--- src/rtl/blinky_pkg.sv ---
// blinky_pkg: shared types, constants and width helper for the blinky_multi LED driver
package blinky_pkg;
   typedef enum logic {
      MODE_BLINK   = 1'b0,
      MODE_BREATHE = 1'b1
   } mode_e;
   typedef enum logic {
      ST_IDLE = 1'b0,
      ST_RUN  = 1'b1
   } chan_state_e;
   localparam int SYNC_STAGES = 2;
   // Counter width able to hold 0..v-1, never narrower than one bit.
   function automatic int clog2_min1(input int v);
      return (v <= 2) ? 1 : $clog2(v);
   endfunction
endpackage

--- src/rtl/blinky_channel.sv ---
// blinky_channel: one LED channel -- optional en debounce, IDLE/RUN FSM, blink and breathe datapaths, led flop
//   Debounce is built only when BLINKY_DEBOUNCE_EN is defined.
//   Ports: clk_i clock, rst_ni async active-low reset, tick_i prescaler tick,
//          en_i synchronised enable, mode_i synchronised mode, pwm_i shared PWM count,
//          led_o registered LED drive (1 = lit).
module blinky_channel
   import blinky_pkg::*;
#(
   parameter int PERIOD_TICKS   = 500,
   parameter int PWM_BITS       = 8,
   parameter int DEBOUNCE_TICKS = 20,
   parameter bit INVERT         = 1'b0
) (
   input  logic                clk_i,
   input  logic                rst_ni,
   input  logic                tick_i,
   input  logic                en_i,
   input  mode_e               mode_i,
   input  logic [PWM_BITS-1:0] pwm_i,
   output logic                led_o
);
   localparam int PH_W = clog2_min1(PERIOD_TICKS);
   localparam logic [PH_W-1:0] PH_LAST = PH_W'(PERIOD_TICKS - 1);
   localparam logic [PWM_BITS-1:0] DUTY_MAX = '1;
   logic en_acc;
   chan_state_e state_q, state_d;
   logic [PH_W-1:0] phase_q, phase_d;
   logic [PWM_BITS-1:0] duty_q, duty_d;
   logic blink_q, blink_d;
   logic dir_dn_q, dir_dn_d;
   logic led_q, led_d;
   logic start, step;
`ifdef BLINKY_DEBOUNCE_EN
   localparam int DB_W = clog2_min1(DEBOUNCE_TICKS + 1);
   localparam logic [DB_W-1:0] DB_LAST = DB_W'(DEBOUNCE_TICKS - 1);
   logic [DB_W-1:0] db_cnt_q, db_cnt_d;
   logic acc_q, acc_d;
   // Count ticks during which the input disagrees with the accepted level;
   // any return to agreement discards the partial count.
   always_comb begin
      acc_d = acc_q;
      db_cnt_d = db_cnt_q;
      if (en_i == acc_q)
         db_cnt_d = '0;
      else if (tick_i) begin
         acc_d = (db_cnt_q == DB_LAST) ? en_i : acc_q;
         db_cnt_d = (db_cnt_q == DB_LAST) ? '0 : db_cnt_q + 1'b1;
      end
   end
   always_ff @(posedge clk_i or negedge rst_ni) begin
      if (!rst_ni) begin
         acc_q <= 1'b0;
         db_cnt_q <= '0;
      end else begin
         acc_q <= acc_d;
         db_cnt_q <= db_cnt_d;
      end
   end
   assign en_acc = acc_q;
`else
   assign en_acc = en_i;
`endif
   always_ff @(posedge clk_i or negedge rst_ni) begin
      if (!rst_ni)
         state_q <= ST_IDLE;
      else
         state_q <= state_d;
   end
   always_comb begin
      state_d = en_acc ? ST_RUN : ST_IDLE;
   end
   always_comb begin
      led_d = (state_q == ST_RUN) &&
              ((mode_i == MODE_BREATHE) ? (pwm_i < duty_q) : (blink_q ^ INVERT));
   end
   // Entry restarts the pattern; a tick in the entry cycle or in the
   // disable cycle is deliberately dropped.
   assign start = (state_q == ST_IDLE) && en_acc;
   assign step  = (state_q == ST_RUN) && en_acc && tick_i;
   always_comb begin
      phase_d = phase_q;
      blink_d = blink_q;
      duty_d = duty_q;
      dir_dn_d = dir_dn_q;
      if (start) begin
         phase_d = '0;
         blink_d = 1'b1;
         duty_d = '0;
         dir_dn_d = 1'b0;
      end else if (step && mode_i == MODE_BLINK) begin
         phase_d = (phase_q == PH_LAST) ? '0 : phase_q + 1'b1;
         blink_d = blink_q ^ (phase_q == PH_LAST);
      end else if (step) begin
         // The turn-around tick at either end only flips direction.
         dir_dn_d = dir_dn_q ? (duty_q != '0) : (duty_q == DUTY_MAX);
         duty_d = dir_dn_q ? ((duty_q == '0) ? duty_q : duty_q - 1'b1)
                           : ((duty_q == DUTY_MAX) ? duty_q : duty_q + 1'b1);
      end
   end
   always_ff @(posedge clk_i or negedge rst_ni) begin
      if (!rst_ni) begin
         phase_q <= '0;
         blink_q <= 1'b0;
         duty_q <= '0;
         dir_dn_q <= 1'b0;
         led_q <= 1'b0;
      end else begin
         phase_q <= phase_d;
         blink_q <= blink_d;
         duty_q <= duty_d;
         dir_dn_q <= dir_dn_d;
         led_q <= led_d;
      end
   end
   assign led_o = led_q;
endmodule

--- src/rtl/blinky_multi.sv ---
// blinky_multi: multi-channel LED driver, each channel blinking or breathing (triangle PWM)
//   Defining BLINKY_DEBOUNCE_EN adds per-channel debounce of en.
//   Ports: clk PLL clock, reset_n async active-low reset (PLL lock),
//          en/mode per-channel asynchronous enable and mode (0 blink, 1 breathe),
//          led registered per-channel drive, tick one-clk pulse per prescaler wrap.
module blinky_multi
   import blinky_pkg::*;
#(
   parameter int CHANNELS       = 2,
   parameter int PRESCALE       = 48000,
   parameter int PERIOD_TICKS   = 500,
   parameter int PWM_BITS       = 8,
   parameter int DEBOUNCE_TICKS = 20
) (
   input  logic                clk,
   input  logic                reset_n,
   input  logic [CHANNELS-1:0] en,
   input  logic [CHANNELS-1:0] mode,
   output logic [CHANNELS-1:0] led,
   output logic                tick
);
   localparam int PRE_W = clog2_min1(PRESCALE);
   localparam logic [PRE_W-1:0] PRE_LAST = PRE_W'(PRESCALE - 1);
   logic [SYNC_STAGES-1:0][CHANNELS-1:0] en_sync_q, mode_sync_q;
   logic [PRE_W-1:0] pre_q, pre_d;
   logic [PWM_BITS-1:0] pwm_q, pwm_d;
   assign tick  = (pre_q == PRE_LAST);
   assign pre_d = tick ? '0 : pre_q + 1'b1;
   assign pwm_d = pwm_q + 1'b1;
   always_ff @(posedge clk or negedge reset_n) begin
      if (!reset_n) begin
         en_sync_q <= '0;
         mode_sync_q <= '0;
         pre_q <= '0;
         pwm_q <= '0;
      end else begin
         en_sync_q <= {en_sync_q[SYNC_STAGES-2:0], en};
         mode_sync_q <= {mode_sync_q[SYNC_STAGES-2:0], mode};
         pre_q <= pre_d;
         pwm_q <= pwm_d;
      end
   end
   for (genvar c = 0; c < CHANNELS; c++) begin : g_chan
      blinky_channel #(
         .PERIOD_TICKS  (PERIOD_TICKS),
         .PWM_BITS      (PWM_BITS),
         .DEBOUNCE_TICKS(DEBOUNCE_TICKS),
         .INVERT        (c % 2 == 1)
      ) u_chan (
         .clk_i (clk),
         .rst_ni(reset_n),
         .tick_i(tick),
         .en_i  (en_sync_q[SYNC_STAGES-1][c]),
         .mode_i(mode_e'(mode_sync_q[SYNC_STAGES-1][c])),
         .pwm_i (pwm_q),
         .led_o (led[c])
      );
   end
endmodule
--- config.mk ---
export PLATFORM = asap7
export DESIGN_NAME = blinky_multi
export DESIGN_NICKNAME = d
export VERILOG_FILES = /design/src/rtl/blinky_pkg.sv /design/src/rtl/blinky_channel.sv /design/src/rtl/blinky_multi.sv
export SDC_FILE = /design/constraint.sdc
export NUM_CORES = 1
export LEC_CHECK = 0
export ABC_AREA = 1
export BUFFER_PORTS_ARGS = -buffer_cell BUFx2_ASAP7_75t_R
export CAP_MARGIN = 20
export CORE_MARGIN = 2
export CORE_UTILIZATION = 48
export CORNER = BC
export CTS_CLUSTER_SIZE = 12
export DETAILED_ROUTE_END_ITERATION = 7
export GPL_ROUTABILITY_DRIVEN = 0
export PLACE_DENSITY = 0.66
export SLEW_MARGIN = 5
export SYNTH_ARGS = -nofsm -noshare
export SYNTH_HDL_FRONTEND = slang
export SYNTH_HIERARCHICAL = 1
export SYNTH_MINIMUM_KEEP_SIZE = 0
export SYNTH_SLANG_ARGS = --single-unit
--- constraint.sdc ---
# times in ps, capacitances in fF
create_clock -name clk -period 435 [get_ports clk]
set_clock_uncertainty 20 [all_clocks]
set_input_delay 21.75 -clock clk [delete_from_list [all_inputs] [get_ports clk]]
set_output_delay 21.75 -clock clk [all_outputs]
set_load 0.5 [all_outputs]
# Word level (Yosys, flattened, before mapping)
# Index checks and enable logic that the tools add are counted.
# classes
addsub,8
order_cmp,2
n_eq_ne,11
mux,35
bitwise_logic,7
n_reduce_logical,22
# op_table
cell,count
two-way mux 8 bit,12
two-way mux 9 bit,6
adder 8 x 1 -> 8 bit (second input constant),3
adder 9 x 1 -> 9 bit (second input constant),2
== test 9 bit (second input constant),2
adder 16 x 1 -> 16 bit (second input constant),1
== test 16 bit (second input constant),1
== test 8 bit (second input constant),2
logical NOT 8 bit,2
less-than comparator 8 bit,2
two-way mux 1 bit,16
two-way mux 16 bit,1
nonzero test 8 bit,2
subtractor 8 x 1 -> 8 bit (second input constant),2
logical AND 1 bit,10
AND reduction 4 bit,2
nonzero test 2 bit,4
inequality test 3 x 1 -> 1 bit (second input constant),2
inequality test 3 bit (second input constant),2
NOT 1 bit,5
inequality test 2 x 1 -> 1 bit (second input constant),2
AND reduction 2 bit,2
bitwise XOR 1 bit,2
# word_totals
ff_bits,74
input_bits,6
output_inout_bits,3
wordCells,103

# Depth between registers and ports, before layout
# Gate-level depths: netlist (run 1).
# logic_depth
word_depth,6
mapped_depth,11
mapped_depth_nobuf,11

# By module
# Netlist (run 1), hierarchy kept.
# modules_own_cells
mod,instances,cells_per_inst,area_per_inst_um2,seq_area_each_um2
blinky_multi,1,167,26.288,12.131
blinky_channel (g_chan[0].u_chan),1,198,25.880,7.961
blinky_channel (g_chan[1].u_chan),1,186,24.830,7.961

# Least setup slack after synthesis (run 1)
# No wires, ideal clock.
# synth_path
path_kind,reg2reg
startpoint,register pre_q[4]
endpoint,register g_chan[0].u_chan.phase_q[5]
setup_ps,14.8
arrival_ps,230.5
t_required_ps,400.2
setup_slack_ps,169.7
stages_incl_launch_ff,10
path_buffers,1
period_less_slack_ps,265.3
cell_sequence,DFFASRHQNx1 > NOR2x2 > NAND3x2 > NOR3x2 > AND2x2 > AO21x1 > BUFx2 > INVx2 > OR3x1 > OA211x2
# synth_via
elab_chain_cells,4
# synth_lines
item,line_no,text
from (decl),blinky_multi.sv:25,"logic [PRE_W-1:0] pre_q, pre_d;"
from (signal assigned),blinky_multi.sv:39,pre_q <= pre_d;
== test 16 bit,blinky_multi.sv:27,assign tick = (pre_q == PRE_LAST);
named net tick,blinky_multi.sv:20,output logic tick
logical AND 1 bit,blinky_channel.sv:79,assign step = (state_q == ST_RUN) && en_acc && tick_i;
logical AND 1 bit,blinky_channel.sv:90,end else if (step && mode_i == MODE_BLINK) begin
nonzero test 2 bit (no source line),-,
to (signal assigned),blinky_channel.sv:108,phase_q <= phase_d;
to (decl),blinky_channel.sv:27,"logic [PH_W-1:0] phase_q, phase_d;"
# The timed path passes the listed nets, and every way through them passes these cells.
# A chain may end at the register's enable or synchronous reset.

# Worst setup path in the final report (run 1)
# layout_path
startpoint,register pre_q[8]
endpoint,register g_chan[0].u_chan.phase_q[6]
# layout_via
elab_chain_cells,4
# layout_lines
item,line_no
== test 16 bit,blinky_multi.sv:27
logical AND 1 bit,blinky_channel.sv:79
logical AND 1 bit,blinky_channel.sv:90
nonzero test 2 bit (no source line),-
# Every way passes these cells.

==> results of run 1 <==
## through the flow
stage,worst slack (ps),power [uW],area (um2)
2_1_floorplan,169.7,185.1,80.10
3_3_place_gp,143.0,193.0,81.11
3_5_place_dp,137.2,193.2,81.11
4_1_cts,133.3,377.1,84.48
5_1_grt,117.9,387.9,84.48
6_report,131.4,374.0,84.48
## kinds of logic (layout without fill, tap and decap cells)
logic type,count (synthesis),after routing,share of synthesized area
buffers and inverters,112,139,0.08483
and+or+nand+nor,207,207,0.2865
adders and majority gates,4,4,0.008710
xor gates and xnor gates,47,47,0.09828
AOI/OAI and AO/OA,104,104,0.1557
DFF,74,74,0.3643
other,3,74,0.001704
## final timing paths
check / slack [ps] / cells past startpoint / endpoint
setup / recovery: 131 / 8 / g_chan[0].u_chan/phase_q[6]
hold / removal: -3 / 2 / g_chan[1].u_chan/duty_q[6]
setup reg to reg: 131 / 8 / g_chan[0].u_chan/phase_q[6]
hold reg to reg: 11 / 1 / en_sync_q[2]
max in group asynchronous: 308 / 3 / pwm_q[2]
min in group clk: 11 / 6 / mode_sync_q[0]
## worst max-delay path, stage by stage, from the launching register on
cell	delay (ps)
DFFASRHQNx1_ASAP7_75t_R	68
NOR2x2_ASAP7_75t_R	21
NAND3x1_ASAP7_75t_R	25
NOR3x2_ASAP7_75t_R	20
AND2x2_ASAP7_75t_R	23
AO21x1_ASAP7_75t_R	40
INVx2_ASAP7_75t_R	26
NOR2x1_ASAP7_75t_R	25
AOI221x1_ASAP7_75t_R	15
## per-layer routing
layer / up-vias / global-route usage / share of wire / routed length [um]
M1: 1841 / - / - / -
M2: 2600 / 0.1272 / 0.42 / 499
M3: 151 / 0.1046 / 0.51 / 603
M4: 15 / 0.01258 / 0.060 / 72
M5: 0 / 0.01413 / 0.015 / 18
M6: 0 / 0 / 0 / 0
M7: - / 0 / 0 / 0
## registers in the layout (all words and copies together), names as in the netlist
| signal | count |
|---|---|
| en_sync_q | 4 |
| g_chan.u_chan/blink_q | 2 |
| g_chan.u_chan/dir_dn_q | 2 |
| g_chan.u_chan/duty_q | 16 |
| g_chan.u_chan/led_o | 2 |
| g_chan.u_chan/phase_q | 18 |
| g_chan.u_chan/state_q | 2 |
| mode_sync_q | 4 |
| pre_q | 16 |
| pwm_q | 8 |
## cell type report
class,count,area (um2)
Timing Repair Buffer,31,2.274
Sequential cell,74,28.05
Clock inverter,5,0.4374
Inverter,92,4.184
Clock buffer,11,1.327
Multi-Input combinational cell,362,42.28
Tap cell,92,2.683
Fill cell,813,71.79
Tie cell,74,3.237
## power breakdown
group / switching (uW) / leakage [uW] / internal [uW] / total (uW)
clock: 98.6 / 0.00139 / 82.6 / 181
sequential: 2.31 / 0.00783 / 160 / 163
combinational: 21.2 / 0.0339 / 8.91 / 30.1
## repair_timing
item                                   CTS  global route
gates resized for setup                  0             0
hold buffers                            22             0
endpoints found under the hold margin   52             0
## cells in the final DEF, fill, tap and decap left out, types with 9 or more instances in the layout
master | synthesis | routed
AND2x2_ASAP7_75t_R | 18 | 18
AND3x1_ASAP7_75t_R | 21 | 21
AO21x1_ASAP7_75t_R | 25 | 25
AOI21x1_ASAP7_75t_R | 23 | 23
BUFx2_ASAP7_75t_R | 3 | 30
BUFx4_ASAP7_75t_R | 0 | 9
DFFASRHQNx1_ASAP7_75t_R | 74 | 74
INVx1_ASAP7_75t_R | 81 | 81
INVx2_ASAP7_75t_R | 11 | 11
NAND2x1_ASAP7_75t_R | 53 | 53
NAND3x1_ASAP7_75t_R | 17 | 17
NOR2x1_ASAP7_75t_R | 57 | 57
NOR2x2_ASAP7_75t_R | 13 | 13
OAI21x1_ASAP7_75t_R | 25 | 25
TIEHIx1_ASAP7_75t_R | 3 | 74
XNOR2x2_ASAP7_75t_R | 13 | 13
XOR2x2_ASAP7_75t_R | 32 | 32
==> impl_summary.log, run 1 <==
[metrics] GRT Resource Usage Total: 0.05331
[metrics] Synth Area per Inst: 0.1397 um2
[metrics] Data arrival, critical path: 317 ps
[metrics] register bit total from synthesis: 74
[metrics] number of nets still failing antenna checks after routing: 0
[metrics] power density relative to cell area: 4427 nW/um2
[metrics] TritonCTS clock tree: built
[metrics] layout overhead on the synthesized area: 9.714%
[metrics] Worst Setup End Kind: register
[metrics] CTS Root Buffer Type: BUFx4_ASAP7_75t_R
[metrics] largest net degree at the start of global routing: 50
[metrics] commonest register cell after synthesis: DFFASRHQNx1_ASAP7_75t_R
[metrics] mean number of vias per cell: 6.217
[metrics] first-pass GRT wire length: roughly 2000 um
[metrics] overall via count from detail_route: 4,607
[metrics] cell type with the highest aggregate area in the netlist: DFFASRHQNx1_ASAP7_75t_R
[metrics] IR Drop Worst-Case VDD: between 1.5 and 2 mV
[metrics] fin crit share: 0.6979
[metrics] y dimension of the die: 16.67 um
[metrics] startpoint type of the worst setup path: register
[metrics] core area: 156.3 um2
[metrics] final worst hold slack: -2.576 ps
[metrics] fin nets: 652
[metrics] # setup viols final: 0
[metrics] status: finished, violations left
[metrics] final max-slew violation count: 0
[metrics] TritonCTS sink count: 74
[metrics] Skew-Pair Late Insertion Delay: just under 50 ps
[metrics] number of setup buffers added after CTS: 0
[metrics] Final min period: 303.6 ps
[metrics] crit path from: pre_q[8]
[metrics] reported leakage power: 0.04312 uW
[metrics] start of the worst register-to-register path: pre_q[8]
[metrics] WL/cell: around 1.6 um
[metrics] area fraction of the dominant cell type after synthesis: 0.3643
[metrics] placed cells: 703
[metrics] netlist area before placement: 77.00 um2
[metrics] horizontal die dimension: between 15 and 20 um
[metrics] violated checks: negative hold slack
[metrics] type of the worst setup path: reg -> reg
[metrics] I/O pin count: 9
[metrics] HP Class: in -> async
[metrics] number of hold violations in the final report: 12
[metrics] non-filler instance count after layout: 741
[metrics] Final Util: 0.5406
[metrics] total of max-cap violations: 0
[metrics] TritonCTS Buffers: 9
[metrics] Total Die Area: 277.7 um2
[metrics] asr flop ratio synth: 1.000
[metrics] total global routing overflow: 0
[metrics] share of the yosys chip area belonging to registers: 0.3643
[metrics] placed wire-length estimate after detailed placement: 897.5 um
[metrics] achievable clock frequency: 3294 MHz
[metrics] number of violations reported at the end of detailed-routing iteration 0: 130
[metrics] Bufs on Longest Clock Path: 2
[metrics] H-tree levels: 3
[metrics] count of different cell masters after synthesis: 42
[metrics] diodes inserted: 0
[metrics] layout cell share with drive strength beyond 1: 0.2496
[metrics] critical path required time: ~450 ps
[metrics] initial cell density of the core: 0.4927
[metrics] CTS clk-pin slew, worst paths: 20 ps
[metrics] input/output buffers: 8
[metrics] vias in the first global route: 4,336
[metrics] # DRC: 0
[metrics] RSZ-0062 raised after global routing: false
[metrics] pin slew with the least headroom to its limit: around 160 ps
[metrics] biggest area contributors in the synthesized netlist: DFFASRHQNx1_ASAP7_75t_R (36%), XOR2x2_ASAP7_75t_R (6.7%), NOR2x1_ASAP7_75t_R (6.5%)
[metrics] instance count of the mapped netlist: 551
[metrics] number of detailed-route iterations in the first pass: 3
[metrics] final-layout setup total negative slack: 0 ps
[metrics] total number of yosys warnings: 34
[metrics] most instantiated cells after synthesis: INVx1_ASAP7_75t_R (81), DFFASRHQNx1_ASAP7_75t_R (74), NOR2x1_ASAP7_75t_R (57)
[metrics] dominant cell by count in the synthesized netlist: INVx1_ASAP7_75t_R
[metrics] Slew HR: 0.4946
[metrics] highest fanout seen on the critical path: 10
[metrics] total detailed-routing wirelength: 1194 um
[metrics] number of placement rows: 46
No activity file was read; power rests on OpenSTA's default activity.
==> run 2: changes to the inputs <==
==> constraint.sdc (replaced) <==
# times in ps, capacitances in fF
create_clock -name clk -period 286 [get_ports clk]
set_clock_uncertainty 20 [all_clocks]
set_input_delay 14.3 -clock clk [delete_from_list [all_inputs] [get_ports clk]]
set_output_delay 14.3 -clock clk [all_outputs]
set_load 0.5 [all_outputs]
==> impl_summary.log, run 2 (same netlist as run 1, synthesis figures left out) <==
[metrics] number of violations reported at the end of detailed-routing iteration 0: 104
[metrics] most common cell after layout, fill and taps aside: INVx1_ASAP7_75t_R
[metrics] startpoint type of the worst setup path: register
[metrics] Bufs on Longest Clock Path: 2
[metrics] Regs by FF count: g_chan.u_chan/phase_q x18, g_chan.u_chan/duty_q x16, pre_q x16
[metrics] y dimension of the die: approximately 17 um
[metrics] diodes inserted: 0
[metrics] count of cells resized by post-cts repair: 0
[metrics] multi-input logic area: 42.28 um2
[metrics] fin nets: 665
[metrics] power density relative to cell area: ~6700 nW/um2
[metrics] WL/cell: 1.570 um
[metrics] type of the worst setup path: reg -> reg
[metrics] number of setup buffers added after CTS: 0
[metrics] GRT Resource Usage Total: 0.05401
[metrics] r2r setup slk: 13 ps
[metrics] Largest register FFs: 18
[metrics] TritonCTS sink count: 74
[metrics] reported leakage power: 0.04539 uW
[metrics] Total Die Area: about 280 um2
[metrics] routed wire length on M4: between 60 and 70 um
[metrics] depth of the most critical reg-to-reg path: 9
[metrics] sequential cell area: approximately 28 um2
[metrics] first-pass GRT wire length: 2037 um
[metrics] largest net degree at the start of global routing: 75
[metrics] HP Class: in -> reg
[metrics] r2r endpoint: g_chan[0].u_chan/duty_q[7]
[metrics] pin slew with the least headroom to its limit: 72.39 ps
[metrics] TritonCTS Buffers: 9
[metrics] final max-slew violation count: 0
[metrics] highest fanout seen on the critical path: 9
[metrics] initial cell density of the core: 0.4927
[metrics] total of max-cap violations: 0
[metrics] layout overhead on the synthesized area: 11.93%
[metrics] M2 Routed Length: 494 um
[metrics] overall via count from detail_route: roughly 4,700
[metrics] TritonCTS clock tree: built
[metrics] number of placement rows: 46
[metrics] RSZ-0062 raised after global routing: false
[metrics] vias in the first global route: ~4,500
[metrics] CTS clk-pin slew, worst paths: 17 ps
[metrics] Data arrival, critical path: about 290 ps
[metrics] I/O pin count: 9
[metrics] mean number of vias per cell: 6.262
[metrics] CTS Root Buffer Type: BUFx4_ASAP7_75t_R
[metrics] total detailed-routing wirelength: 1182 um
[metrics] H-tree levels: 3
[metrics] area after detailed placement: 82.01 um2
[metrics] launch point of the worst hold path: en[1]
[metrics] Skew-Pair Late Insertion Delay: 47 ps
[metrics] Slew HR: 0.7738
[metrics] horizontal die dimension: 16.67 um
[metrics] input/output buffers: 8
[metrics] final-layout setup total negative slack: 0 ps
[metrics] leading cell types in the layout, fill and taps excluded: INVx1_ASAP7_75t_R (81), DFFASRHQNx1_ASAP7_75t_R (74), TIEHIx1_ASAP7_75t_R (74), NOR2x1_ASAP7_75t_R (57), NAND2x1_ASAP7_75t_R (53)
[metrics] CTS Hold Bufs: 23
[metrics] Worst Setup End Kind: register
[metrics] fin crit share: 0.9552
[metrics] IR Drop Worst-Case VDD: 2.141 mV
[metrics] critical path required time: approximately 300 ps
[metrics] number of detailed-route iterations in the first pass: 5
[metrics] amount of wire on M3 after detailed routing: 606 um
[metrics] core area: 156.3 um2
[metrics] layout cell share with drive strength beyond 1: 0.2632
[metrics] # DRC: 0
[metrics] total global routing overflow: 0
[metrics] number of nets still failing antenna checks after routing: 0
[metrics] Final min period: 273.2 ps
[metrics] # setup viols final: 0
[metrics] Top reg by flops: g_chan.u_chan/phase_q
[metrics] end point of the most critical hold path: en_sync_q[1]
[metrics] final-layout fill cell count: 782
[metrics] achievable clock frequency: around 3700 MHz
[metrics] start of the worst register-to-register path: pre_q[4]
[metrics] status: complete, no violations
[metrics] placed wire-length estimate after detailed placement: between 800 and 900 um
[metrics] final instance area: 86.18 um2
[metrics] number of hold violations in the final report: 0
[metrics] Min-Delay Path Depth: 6
run 2: cell count changes in the layout (fill, tap and decap cells not counted), sizes merged:
cell and change:
BUF +16, INV -4
run 2: critical path, cell delays in order, from the launching register on:
cell and delay [ps]:
DFFASRHQNx1_ASAP7_75t_R 58, NOR2x2_ASAP7_75t_R 20, NAND3x2_ASAP7_75t_R 24, NOR3x2_ASAP7_75t_R 16, AND2x2_ASAP7_75t_R 20, NAND2x1_ASAP7_75t_R 13
AOI21x1_ASAP7_75t_R 14, AOI21x1_ASAP7_75t_R 35, NOR3x1_ASAP7_75t_R 28, NOR2x2_ASAP7_75t_R 9
run 2: where the power goes:
group / internal [uW] / switching [uW] / total [uW]
Clock: 148 / 132 / 281
Sequential: 244 / 3.54 / 248
Combinational: 17.8 / 33.1 / 50.9
run 2: worst max-delay path by stage:
stage	end	startpoint	cells after the start
floorplan	g_chan[0].u_chan/phase_q[5]	pre_q[4]	9
global placement	g_chan[0].u_chan/duty_q[7]	pre_q[4]	9
detailed placement	g_chan[0].u_chan/duty_q[7]	pre_q[4]	9
CTS	g_chan[0].u_chan/duty_q[7]	pre_q[4]	9
global route	g_chan[0].u_chan/duty_q[7]	pre_q[4]	9
finish	g_chan[0].u_chan/duty_q[7]	pre_q[4]	9
run 2: stage by stage:
stage | total power, uW | std cells | hold slack [ps] | utilization | setup slack, ps
2_1_floorplan | 281.6 | 622 | -22.60 | - | 20.74
3_3_place_gp | 294.1 | 712 | -4.623 | 0.5248 | 19.05
3_5_place_dp | 294.4 | 712 | -4.497 | 0.5248 | 16.79
4_1_cts | 579.9 | 750 | 1.944 | 0.5469 | 13.60
5_1_grt | 600.0 | 753 | 2.856 | 0.5515 | 3.547
6_report | 579.3 | 753 | 4.392 | 0.5515 | 12.80
run 2: per-layer routing:
layer | vias to the layer above | share of wire | track usage
M1 | 1868 | - | -
M2 | 2681 | 0.42 | 0.1230
M3 | 147 | 0.51 | 0.1101
M4 | 19 | 0.052 | 0.01216
M5 | 0 | 0.017 | 0.01601
M6 | 0 | 0 | 0
M7 | - | 0 | 0
run 2: area by class of cell:
cell class | instances | area share
Clock buffer | 14 | 0.01979
Clock inverter | 1 | 0.0008459
Inverter | 92 | 0.04855
Multi-Input combinational cell | 362 | 0.4906
Sequential cell | 74 | 0.3255
Tap cell | 92 | 0.03113
Tie cell | 74 | 0.03756
Timing Repair Buffer | 44 | 0.04602
==> run 3: changes to the inputs <==
--- a/config.mk
+++ b/config.mk
@@ -15,6 +15,7 @@
 export DETAILED_ROUTE_END_ITERATION = 7
 export GPL_ROUTABILITY_DRIVEN = 0
 export PLACE_DENSITY = 0.66
+export SKIP_LAST_GASP = 1
 export SLEW_MARGIN = 5
 export SYNTH_ARGS = -nofsm -noshare
 export SYNTH_HDL_FRONTEND = slang
==> constraint.sdc (replaced) <==
# times in ps, capacitances in fF
create_clock -name clk -period 286 [get_ports clk]
set_clock_uncertainty 20 [all_clocks]
set_input_delay 42.9 -clock clk [delete_from_list [all_inputs] [get_ports clk]]
set_output_delay 42.9 -clock clk [all_outputs]
set_load 0.5 [all_outputs]
==> impl_summary.log, run 3 (same netlist as run 1, synthesis figures left out) <==
[metrics] achievable clock frequency: around 3700 MHz
[metrics] r2r endpoint: g_chan[0].u_chan/duty_q[7]
[metrics] Regs by FF count: g_chan.u_chan/phase_q x18, g_chan.u_chan/duty_q x16, pre_q x16
[metrics] y dimension of the die: about 17 um
[metrics] routed wire length on M4: 62 um
[metrics] CTS clk-pin slew, worst paths: 18 ps
[metrics] TritonCTS Buffers: 9
[metrics] first-pass GRT wire length: 2039 um
[metrics] TritonCTS sink count: 74
[metrics] horizontal die dimension: ~17 um
[metrics] type of the worst setup path: reg -> reg
[metrics] end point of the most critical hold path: mode_sync_q[0]
[metrics] power density relative to cell area: slightly above 7000 nW/um2
[metrics] IR Drop Worst-Case VDD: 2.723 mV
[metrics] reported leakage power: around 0.045 uW
[metrics] total detailed-routing wirelength: approximately 1200 um
[metrics] Final min period: 271.7 ps
[metrics] number of setup buffers added after CTS: 0
[metrics] TritonCTS clock tree: built
[metrics] Final Util: 0.5451
[metrics] number of nets still failing antenna checks after routing: 0
[metrics] fin nets: between 600 and 700
[metrics] launch point of the worst hold path: mode[0]
[metrics] Largest register FFs: 18
[metrics] Slew HR: 0.7046
[metrics] total global routing overflow: 0
[metrics] number of violations reported at the end of detailed-routing iteration 0: about 160
[metrics] I/O pin count: 9
[metrics] number of hold violations in the final report: 0
[metrics] placed cells: 713
[metrics] diodes inserted: 0
[metrics] number of detailed-route iterations in the first pass: 4
[metrics] overall via count from detail_route: ~4,700
[metrics] HP Class: in -> reg
[metrics] placed wire-length estimate after detailed placement: 925.3 um
[metrics] fin crit share: 0.9501
[metrics] final max-slew violation count: 0
[metrics] WL/cell: 1.602 um
[metrics] Min-Delay Path Depth: 4
[metrics] GRT Resource Usage Total: 0.05451
[metrics] # setup viols final: 0
[metrics] start of the worst register-to-register path: pre_q[4]
[metrics] layout cell share with drive strength beyond 1: 0.2531
[metrics] vias in the first global route: around 4,500
[metrics] depth of the most critical reg-to-reg path: 9
[metrics] startpoint type of the worst setup path: register
[metrics] pin slew with the least headroom to its limit: 94.52 ps
[metrics] final worst hold slack: 8.981 ps
[metrics] input/output buffers: 8
[metrics] final-layout setup total negative slack: 0 ps
[metrics] Skew-Pair Late Insertion Delay: 48 ps
[metrics] r2r setup slk: 14 ps
[metrics] core area: around 160 um2
[metrics] RSZ-0062 raised after global routing: false
[metrics] M2 Routed Length: 482 um
[metrics] H-tree levels: 3
[metrics] crit path from: pre_q[4]
[metrics] Worst Setup End Kind: register
[metrics] amount of wire on M3 after detailed routing: around 630 um
[metrics] most common cell after layout, fill and taps aside: INVx1_ASAP7_75t_R
[metrics] Total Die Area: between 200 and 300 um2
[metrics] status: complete, no violations
[metrics] total of max-cap violations: 0
[metrics] Top reg by flops: g_chan.u_chan/phase_q
[metrics] highest fanout seen on the critical path: 9
[metrics] Data arrival, critical path: about 290 ps
[metrics] layout overhead on the synthesized area: 10.62%
[metrics] leading cell types in the layout, fill and taps excluded: INVx1_ASAP7_75t_R (81), DFFASRHQNx1_ASAP7_75t_R (74), TIEHIx1_ASAP7_75t_R (74), NOR2x1_ASAP7_75t_R (57), NAND2x1_ASAP7_75t_R (53)
[metrics] number of placement rows: 46
[metrics] # DRC: 0
[metrics] critical path required time: 302 ps
[metrics] Bufs on Longest Clock Path: 2
[metrics] mean number of vias per cell: 6.323
[metrics] final-layout fill cell count: 788
[metrics] initial cell density of the core: 0.4927
[metrics] count of cells resized by post-cts repair: 0
[metrics] non-filler instance count after layout: 744
[metrics] CTS Root Buffer Type: BUFx4_ASAP7_75t_R
[metrics] largest net degree at the start of global routing: 30
run 3: changes by cell type in the layout (fill, tap and decap cells not counted), sizes merged:
cell	before	now
INV	93	94
BUF	58	48
run 3: where the power goes:
group | leakage [uW] | internal [uW] | total [uW] | switching (uW)
registers | 0.00783 | 244 | 248 | 3.56
clock network | 0.00170 | 170 | 309 | 139
logic | 0.0350 | 12.9 | 45.1 | 32.2
total | 0.0445 | 427 | 602 | 175
run 3: worst max-delay path, cell delays in order, from the launching register on:
cell and delay (ps):
DFFASRHQNx1_ASAP7_75t_R 59, NOR2x2_ASAP7_75t_R 20, NAND3x2_ASAP7_75t_R 24, NOR3x2_ASAP7_75t_R 16, AND2x2_ASAP7_75t_R 20, NAND2x1_ASAP7_75t_R 14
AOI21x1_ASAP7_75t_R 14, AOI21x1_ASAP7_75t_R 33, NOR3x1_ASAP7_75t_R 28, NOR2x2_ASAP7_75t_R 9
run 3: per-stage QoR:
stage | setup WS [ps] | cell area [um2] | power [uW]
floorplan | 20.74 | 80.10 | 281.6
global placement | 21.26 | 82.04 | 294.4
detailed placement | 16.52 | 82.04 | 295.1
CTS | 14.27 | 85.10 | 606.5
global route | 1.994 | 85.18 | 622.8
finish | 14.27 | 85.18 | 601.7
run 3: repair_timing:
action / in CTS / in global routing
hold buffers: 14 / 1
hold endpoints to repair: 30 / 1
endpoints found under the setup margin: 0 / 0
run 3: worst max-delay path by stage:
stage                     cells past startpoint  slack (ps)                           to
after global routing                          9           2   g_chan[0].u_chan/duty_q[7]
final                                         9          14   g_chan[0].u_chan/duty_q[7]
after CTS                                     9          14   g_chan[0].u_chan/duty_q[7]
after global placement                        9          21   g_chan[0].u_chan/duty_q[7]
after detailed placement                      9          17   g_chan[0].u_chan/duty_q[7]
after floorplan                               9          21  g_chan[0].u_chan/phase_q[5]
run 3: final cells by class:
class / instances / area [um2] / share of cell area
multi-input cells: 362 / 42.28 / 0.4964
flip-flops and latches: 74 / 28.05 / 0.3293
inverters: 92 / 4.184 / 0.04913
tie cells: 74 / 3.237 / 0.03800
repair buffers: 34 / 2.697 / 0.03167
well taps: 92 / 2.683 / 0.03150
clock buffers: 14 / 1.866 / 0.02191
clock inverters: 2 / 0.1750 / 0.002054
run 3: layer usage:
layer / global-route usage / part of all wire
M7: 0 / 0
M6: 0 / 0
M5: 0.01601 / 0.018
M4: 0.01286 / 0.052
M3: 0.1150 / 0.53
M2: 0.1191 / 0.40
